[src/rtl/piso_shift_reg_param.sv]
// Parametrised parallel-in/serial-out shift register with valid/ready load and shift tick.
// Define PISO_PARITY_EN to append an even-parity bit after the data bits of every word.
module piso_shift_reg_param #(
   parameter int WIDTH      = 8,
   parameter bit MSB_FIRST  = 1'b1,
   parameter bit IDLE_LEVEL = 1'b0
) (
   input  logic             clk,
   input  logic             rst,
   input  logic [WIDTH-1:0] p,
   input  logic             load_valid,
   output logic             load_ready,
   input  logic             shift_en,
   output logic             serial_out,
   output logic             serial_valid,
   output logic             busy,
   output logic             done
);

   localparam int CW = (WIDTH > 1) ? $clog2(WIDTH) : 1;
   localparam logic [CW-1:0] LAST = CW'(WIDTH - 1);

`ifdef PISO_PARITY_EN
   typedef enum logic [1:0] {IDLE, SHIFT, PARITY} state_t;
`else
   typedef enum logic {IDLE, SHIFT} state_t;
`endif

   state_t           state, state_next;
   logic [WIDTH-1:0] shreg, shreg_next, shreg_shifted;
   logic [CW-1:0]    count, count_next;
   logic             done_next;
   logic             head_bit;
`ifdef PISO_PARITY_EN
   logic             parity, parity_next;
`endif

   // The bit on the wire always comes from the register end nearest the output.
   assign head_bit      = MSB_FIRST ? shreg[WIDTH-1] : shreg[0];
   assign shreg_shifted = MSB_FIRST ? {shreg[WIDTH-2:0], 1'b0} : {1'b0, shreg[WIDTH-1:1]};

   always_ff @(posedge clk) begin
      if (!rst) begin
         state <= IDLE;
         shreg <= '0;
         count <= '0;
         done  <= 1'b0;
`ifdef PISO_PARITY_EN
         parity <= 1'b0;
`endif
      end else begin
         state <= state_next;
         shreg <= shreg_next;
         count <= count_next;
         done  <= done_next;
`ifdef PISO_PARITY_EN
         parity <= parity_next;
`endif
      end
   end

   always_comb begin
      state_next   = state;
      shreg_next   = shreg;
      count_next   = count;
      done_next    = 1'b0;
`ifdef PISO_PARITY_EN
      parity_next  = parity;
`endif
      load_ready   = 1'b0;
      busy         = 1'b0;
      serial_valid = 1'b0;
      serial_out   = IDLE_LEVEL;

      case (state)
         IDLE: begin
            load_ready = 1'b1;
            if (load_valid) begin
               shreg_next = p;
               count_next = '0;
`ifdef PISO_PARITY_EN
               parity_next = ^p;
`endif
               state_next = SHIFT;
            end
         end
         SHIFT: begin
            busy         = 1'b1;
            serial_valid = 1'b1;
            serial_out   = head_bit;
            if (shift_en) begin
               if (count == LAST) begin
`ifdef PISO_PARITY_EN
                  state_next = PARITY;
`else
                  state_next = IDLE;
                  done_next  = 1'b1;
`endif
               end else begin
                  shreg_next = shreg_shifted;
                  count_next = count + CW'(1);
               end
            end
         end
`ifdef PISO_PARITY_EN
         PARITY: begin
            busy         = 1'b1;
            serial_valid = 1'b1;
            serial_out   = parity;
            if (shift_en) begin
               state_next = IDLE;
               done_next  = 1'b1;
            end
         end
`endif
         default: state_next = IDLE;
      endcase
   end

endmodule
[config.mk]
export PLATFORM = ihp-sg13g2
export DESIGN_NAME = piso_shift_reg_param
export DESIGN_NICKNAME = d
export VERILOG_FILES = /design/src/rtl/piso_shift_reg_param.sv
export SDC_FILE = /design/constraint.sdc
export NUM_CORES = 1
export LEC_CHECK = 0
export BUFFER_PORTS_ARGS = -buffer_cell sg13g2_buf_2
export CORE_AREA = 18 18 81 84
export CTS_CLUSTER_SIZE = 4
export DETAILED_ROUTE_END_ITERATION = 12
export DIE_AREA = 0 0 99 102
export GPL_TIMING_DRIVEN = 0
export PLACE_DENSITY = 0.52
export SETUP_SLACK_MARGIN = 0.1
export SLEW_MARGIN = 5
export SYNTH_ARGS = -nofsm -noshare
export SYNTH_HDL_FRONTEND = slang
export SYNTH_SLANG_ARGS = --single-unit
[constraint.sdc]
create_clock -name clk -period 1.3 [get_ports clk]
set_clock_uncertainty 0.2 [all_clocks]
set_input_delay 0.065 -clock clk [delete_from_list [all_inputs] [get_ports clk]]
set_output_delay 0.065 -clock clk [all_outputs]
set_load 0.005 [all_outputs]
==> results of run 1 <==
## cell families after synthesis
group	after synthesis	synth area share
AO/OA/AOI/OAI	18	0.165
buffers and inverters	8	0.0860
flip-flops	13	0.512
other	1	0.00583
AND/OR/NAND/NOR	34	0.232
## repair_timing
item / 4_1_cts / 5_1_grt
setup endpoints to repair: 15 / 10
setup buffers: 7 / 2
hold buffers: 11 / 0
gates cloned: 0 / 0
endpoints found under the hold margin: 13 / 0
resized for setup: 10 / 3
pin swaps: 1 / 4
## Yosys cell counts, types with 3 or more instances
| cell type | n |
|---|---|
| a221oi_1 | 7 |
| nor2_1 | 10 |
| inv_1 | 4 |
| dfrbpq_1 | 13 |
| and2_1 | 3 |
| nand2_1 | 3 |
| o21ai_1 | 9 |
| nand3_1 | 3 |
| nand2b_1 | 8 |
| nor3_1 | 4 |
## worst min-delay path, cell delays in order
cell and delay (ps):
buf_2 60, nor2b_2 90, buf_1 80, nor2_1 60
a221oi_1 60
## flip-flops by register name, indices dropped and copies added, names as in the netlist
signal	flops
count	3
shreg	8
state	1
done	1
## path summary, 6_finish.rpt
| check | startpoint | to |
|---|---|---|
| setup / recovery | state | shreg[5] |
| hold / removal | load_valid | shreg[3] |
| setup reg to reg | state | shreg[5] |
| hold reg to reg | shreg[0] | shreg[0] |
## layout make-up
cell class	instances	area [um2]
buffer	4	85.3
clock buffer	3	27.2
fill	247	2150
timing repair buffer	39	486
sequential	13	639
multi-input combinational	52	503
tie	13	94.3
clock inverter	1	5.44
inverter	4	21.8
## placed cells by master (no fill, tap or decap)
master | Yosys | final
nand3_1 | 3 | 3
buf_2 | 1 | 23
and2_1 | 3 | 3
nand2_1 | 3 | 2
nor2b_2 | 1 | 1
dlygate4sd3_1 | 0 | 11
buf_8 | 1 | 2
o21ai_1 | 9 | 9
nor2b_1 | 1 | 1
buf_1 | 1 | 6
a21o_1 | 1 | 1
inv_1 | 4 | 5
a21oi_1 | 1 | 1
or2_1 | 1 | 1
dfrbpq_1 | 13 | 12
buf_4 | 0 | 2
nand2_2 | 0 | 1
tiehi | 1 | 13
nand2b_1 | 8 | 7
nor3_1 | 4 | 4
buf_16 | 1 | 2
dfrbpq_2 | 0 | 1
a221oi_1 | 7 | 7
nor2_1 | 10 | 10
nand2b_2 | 0 | 1
## per-layer routing
metal	vias to the layer above	share of wire
Metal2	288	0.58
Metal3	4	0.41
Metal1	362	-
Metal4	0	0.0036
Metal5	-	0
## report_power, final
group	switching (mW)	internal, mW	total [mW]
Sequential	0.00832	0.566	0.574
Combinational	0.0561	0.0887	0.145
Clock	0.0893	0.0490	0.138
==> impl_metrics.toml, run 1 <==
[worst_setup_path]
cp_num_buf_inv = 4
cp_top_family = "buffers and inverters"
cp_slowest_cell = "dfrbpq_2"
cp_data_arrival_time_ps = 1010
cp.depth = 7
cp_data_required_time_ps = 1140
path_cells = "buf_16 -> buf_16 -> nor2b_2 -> buf_8 -> a21o_1 -> buf_8 -> a221oi_1"
reg2reg_slack_ps = 130
crit_fanout = 8
reg2reg_depth = 7
start_kind = "flop"
worstSetupPathType = "reg2reg"
end_kind = "flop"
cpPeakStageDelay_ps = 230

[sta]
slew_violations = 0
final.setup.tns_ps = 0
tightest_slew_ps = 181
fin_crit_ps = 1170
finalCritPeriodShare = 0.898
hold-worst-slack_ps = 73.2
setup_slack_ps = 132
drv_fanout = 0
slew-limit-headroom = 0.928
setup_viol = 0
hold_viol = 0
max_freq_mhz = 856
rsz0062_at_grt = "yes"

[die]
core_area_um2 = 4010
taps = 0
rows = 17
die_x_um = 99
dieArea_um2 = 10100
io_pins = 17
dieHeight_um = 102
start_util = 0.310

[pwr]
ir_drop_uv = 4430
power_leakage_nw = 146
power_mw = 0.857
power_density_nw_per_um2 = 460

[final_layout]
area_delta_synth_final_pct = 49.6
diodes = 0
nets = 142
final_cell_area_um2 = 1860
final_util = 0.464
instances_no_fill = 129
drive_gt1_frac = 0.256

[synthesis]
syn_inst = 74
yosys.area.top_type = "dfrbpq_1"
seq_area_frac_synth = 0.512
synth.area.top_cells = "dfrbpq_1 51%, a221oi_1 8.2%, o21ai_1 6.6%, nand2b_1 5.8%, nor2_1 5.8%"
ys_seq_elements = 13
netlist_area_um2 = 1240
avgSynthCellArea_um2 = 16.8
synth.top_cell.area_share = 0.512
synth_top_flop_cell = "dfrbpq_1"
synthDistinctLibCells = 20
yosysWarnings = 1

[global_routing]
busiest_layer = "Metal2"
grt-ovfl-total = 0
antenna_found_initial = 0
grt_util_metal4 = 0
grt_use_metal3 = 0.0554
grt_pass1_vias = 697
grt_start_max_net_pins = 9
gr-usage-metal2 = 0.103
track_usage = 0.0384
grt_pass1_wl_um = 4250

[routing]
metal4_length_um = 9
drt-pass1-iter-count = 4
via_per_inst = 5.07
metal3_length_um = 1020
drt_iter0_drc = 62
wl_per_cell_um = 19.2
drt-metal2-wl_um = 1450
routed_wirelength_um = 2480
route.detailed.drc = 0
antenna_left = 0
vias = 654

[clock_network]
clock-sinks = 13
cts_buffer_depth = 2
cts_buffers = 3
clock_latency_ps = 180
clock-root-buffer = "buf_2"
cts_tree = "done"
htreeDepth = 1
clk_pin_slew_worst_paths_ps = 80

[placed_design]
pre_cts_slack_ps = -225
dp_cells = 105
portBuffers = 16
gp_congestion = 0.454
dp_hpwl_um = 1820
place_area_um2 = 1500

[job]
drv_cap = 0

[status]
status = "complete, no violations"

[worst_hold_path]
hp-class = "in2reg"
whs_path_depth = 5
No activity file was read; power rests on OpenSTA's default activity.
==> inputs of run 2 (changes only) <==
--- a/config.mk
+++ b/config.mk
@@ -11,7 +11,8 @@
 export DETAILED_ROUTE_END_ITERATION = 12
 export DIE_AREA = 0 0 99 102
 export GPL_TIMING_DRIVEN = 0
-export PLACE_DENSITY = 0.52
+export HOLD_SLACK_MARGIN = 0.05
+export PLACE_DENSITY = 0.54
 export SETUP_SLACK_MARGIN = 0.1
 export SLEW_MARGIN = 5
 export SYNTH_ARGS = -nofsm -noshare
==> constraint.sdc (replaced) <==
create_clock -name clk -period 0.9 [get_ports clk]
set_clock_uncertainty 0.2 [all_clocks]
set_input_delay 0.045 -clock clk [delete_from_list [all_inputs] [get_ports clk]]
set_output_delay 0.045 -clock clk [all_outputs]
set_load 0.005 [all_outputs]
==> run 2 against run 1 <==
- sequential cell count unchanged
- the flow now finishes with violations (hold timing, setup timing)
- final cell count down 4.7%
- highest routed layer unchanged
- critical path type unchanged
- via count down 6.3%
- worst setup slack worse by 400 ps
- non-clock buffer count down 6
- first-iteration DRC count down 66%
==> impl_metrics.toml, run 2 (synthesized netlist as in run 1, its figures left out) <==
[worst_hold_path]
hp-class = "in2reg"

[worst_setup_path]
crit_fanout = 8
cp_data_arrival_time_ps = 1000
start_kind = "flop"
worstSetupPathType = "reg2reg"
end_kind = "flop"
reg2reg_slack_ps = -270
cp_data_required_time_ps = 740

[global_routing]
antenna_found_initial = 0
grt_start_max_net_pins = 9
track_usage = 0.0374
grt_pass1_wl_um = 4040
grt_pass1_vias = 637
grt-ovfl-total = 0

[routing]
drt-metal2-wl_um = 1450
antenna_left = 0
wl_per_cell_um = 20.5
routed_wirelength_um = 2530
metal4_length_um = 40
drt_iter0_drc = 21
drt-pass1-iter-count = 4
routed.top_layer = "Metal4"
route.detailed.drc = 0
vias = 613
metal3_length_um = 1030
via_per_inst = 4.98

[pwr]
internal-power_mw = 1.02
p_comb_frac = 0.175
power_density_nw_per_um2 = 668
power_leakage_nw = 146
p_clk_frac = 0.159
switching_share = 0.179
switchingPower_mw = 0.222
ir_drop_uv = 5950
p_seq_frac = 0.666

[die]
dieHeight_um = 102
taps = 0
io_pins = 17
dieArea_um2 = 10100
start_util = 0.310
rows = 17
core_area_um2 = 4010
die_x_um = 99

[clock_network]
cts_hold_buf = 3
htreeDepth = 1
cts_buffer_depth = 2
clock_latency_ps = 180
clock-root-buffer = "buf_2"
cts_tree = "done"
cts_buffers = 3
clk_pin_slew_worst_paths_ps = 80
clock-sinks = 13

[final_layout]
drive_gt1_frac = 0.325
final_util = 0.465
regMostFlops = "shreg"
layout_commonest_cell = "buf_2"
num-fill-cells = 246
nets = 136
largestRegisters = "shreg (8), count (3)"
final_cell_mix = "22 x buf_2, 13 x tiehi, 12 x dfrbpq_1"
largest_reg_flops = 8
diodes = 0
area_delta_synth_final_pct = 49.7

[placed_design]
portBuffers = 16
dp_hpwl_um = 1780
pre_cts_slack_ps = -550
gp_congestion = 0.455

[job]
drv_cap = 0

[sta]
finalCritPeriodShare = 1.30
hold-worst-slack_ps = -106
setup_viol = 15
tightest_slew_ps = 186
drv_fanout = 0
hold_viol = 12
slew_violations = 0
fin_crit_ps = 1170
setup_slack_ps = -266
rsz0062_at_grt = "yes"
slew-limit-headroom = 0.926
max_freq_mhz = 858

[status]
status = "complete, but fails checks"
violations = "hold timing, setup timing"
run 2: cell types whose count changed in the layout (fill, tap and decap cells not counted), sizes merged:
| cell | delta |
|---|---|
| buf | +2 |
| dlygate4sd3 | -8 |
run 2: repair_timing:
item,in CTS,in global routing
endpoints found under the setup margin,16,17
pin swaps,7,9
gates resized for setup,17,10
setup buffers,10,1
hold endpoints to repair,13,12
run 2: per-layer routing:
layer,vias to the layer above,GRT usage
Metal2,255,0.101
Metal5,-,0
Metal4,0,0.00235
Metal1,352,-
Metal3,6,0.0520
run 2: through the flow:
| stage | power (mW) | setup TNS [ps] | cells | instance area [um2] |
|---|---|---|---|---|
| 3_3_place_gp | 0.987 | -1910 | 102 | 1480 |
| 5_1_grt | 1.29 | -4450 | 123 | 1860 |
| 4_1_cts | 1.25 | -3680 | 122 | 1810 |
| 2_1_floorplan | 0.942 | -903 | 86 | 1330 |
| 6_report | 1.24 | -3540 | 123 | 1860 |
| 3_5_place_dp | 0.993 | -6240 | 105 | 1500 |
run 2: final cells by class:
cell class | instances | area, um2 | share of cell area
Clock buffer | 3 | 27.2 | 0.0146
Tie cell | 13 | 94.3 | 0.0506
Inverter | 4 | 21.8 | 0.0117
Buffer | 4 | 122 | 0.0652
Clock inverter | 1 | 5.44 | 0.00292
Timing Repair Buffer | 33 | 417 | 0.224
Sequential cell | 13 | 639 | 0.343
Multi-Input combinational cell | 52 | 537 | 0.288
run 2: worst paths after layout:
check | from | to | cells after the start
max | state | shreg[3] | 7
min | p[6] | shreg[6] | 3
max reg2reg | state | shreg[3] | 7
min reg2reg | shreg[0] | shreg[0] | 2
run 2: power groups by stage:
stage	Sequential [mW]	Clock (mW)	Combinational, mW
finish	0.829	0.198	0.218
floorplan	0.844	0	0.0975
CTS	0.828	0.209	0.212
detailed placement	0.847	0	0.146
global placement	0.847	0	0.141
global route	0.829	0.226	0.238
run 2: critical path, cell delays in order (launching register included):
cell	delay, ps
dfrbpq_2	230
buf_16	80
buf_16	60
nor2b_2	30
buf_8	70
a21o_1	120
buf_8	90
a221oi_1	140
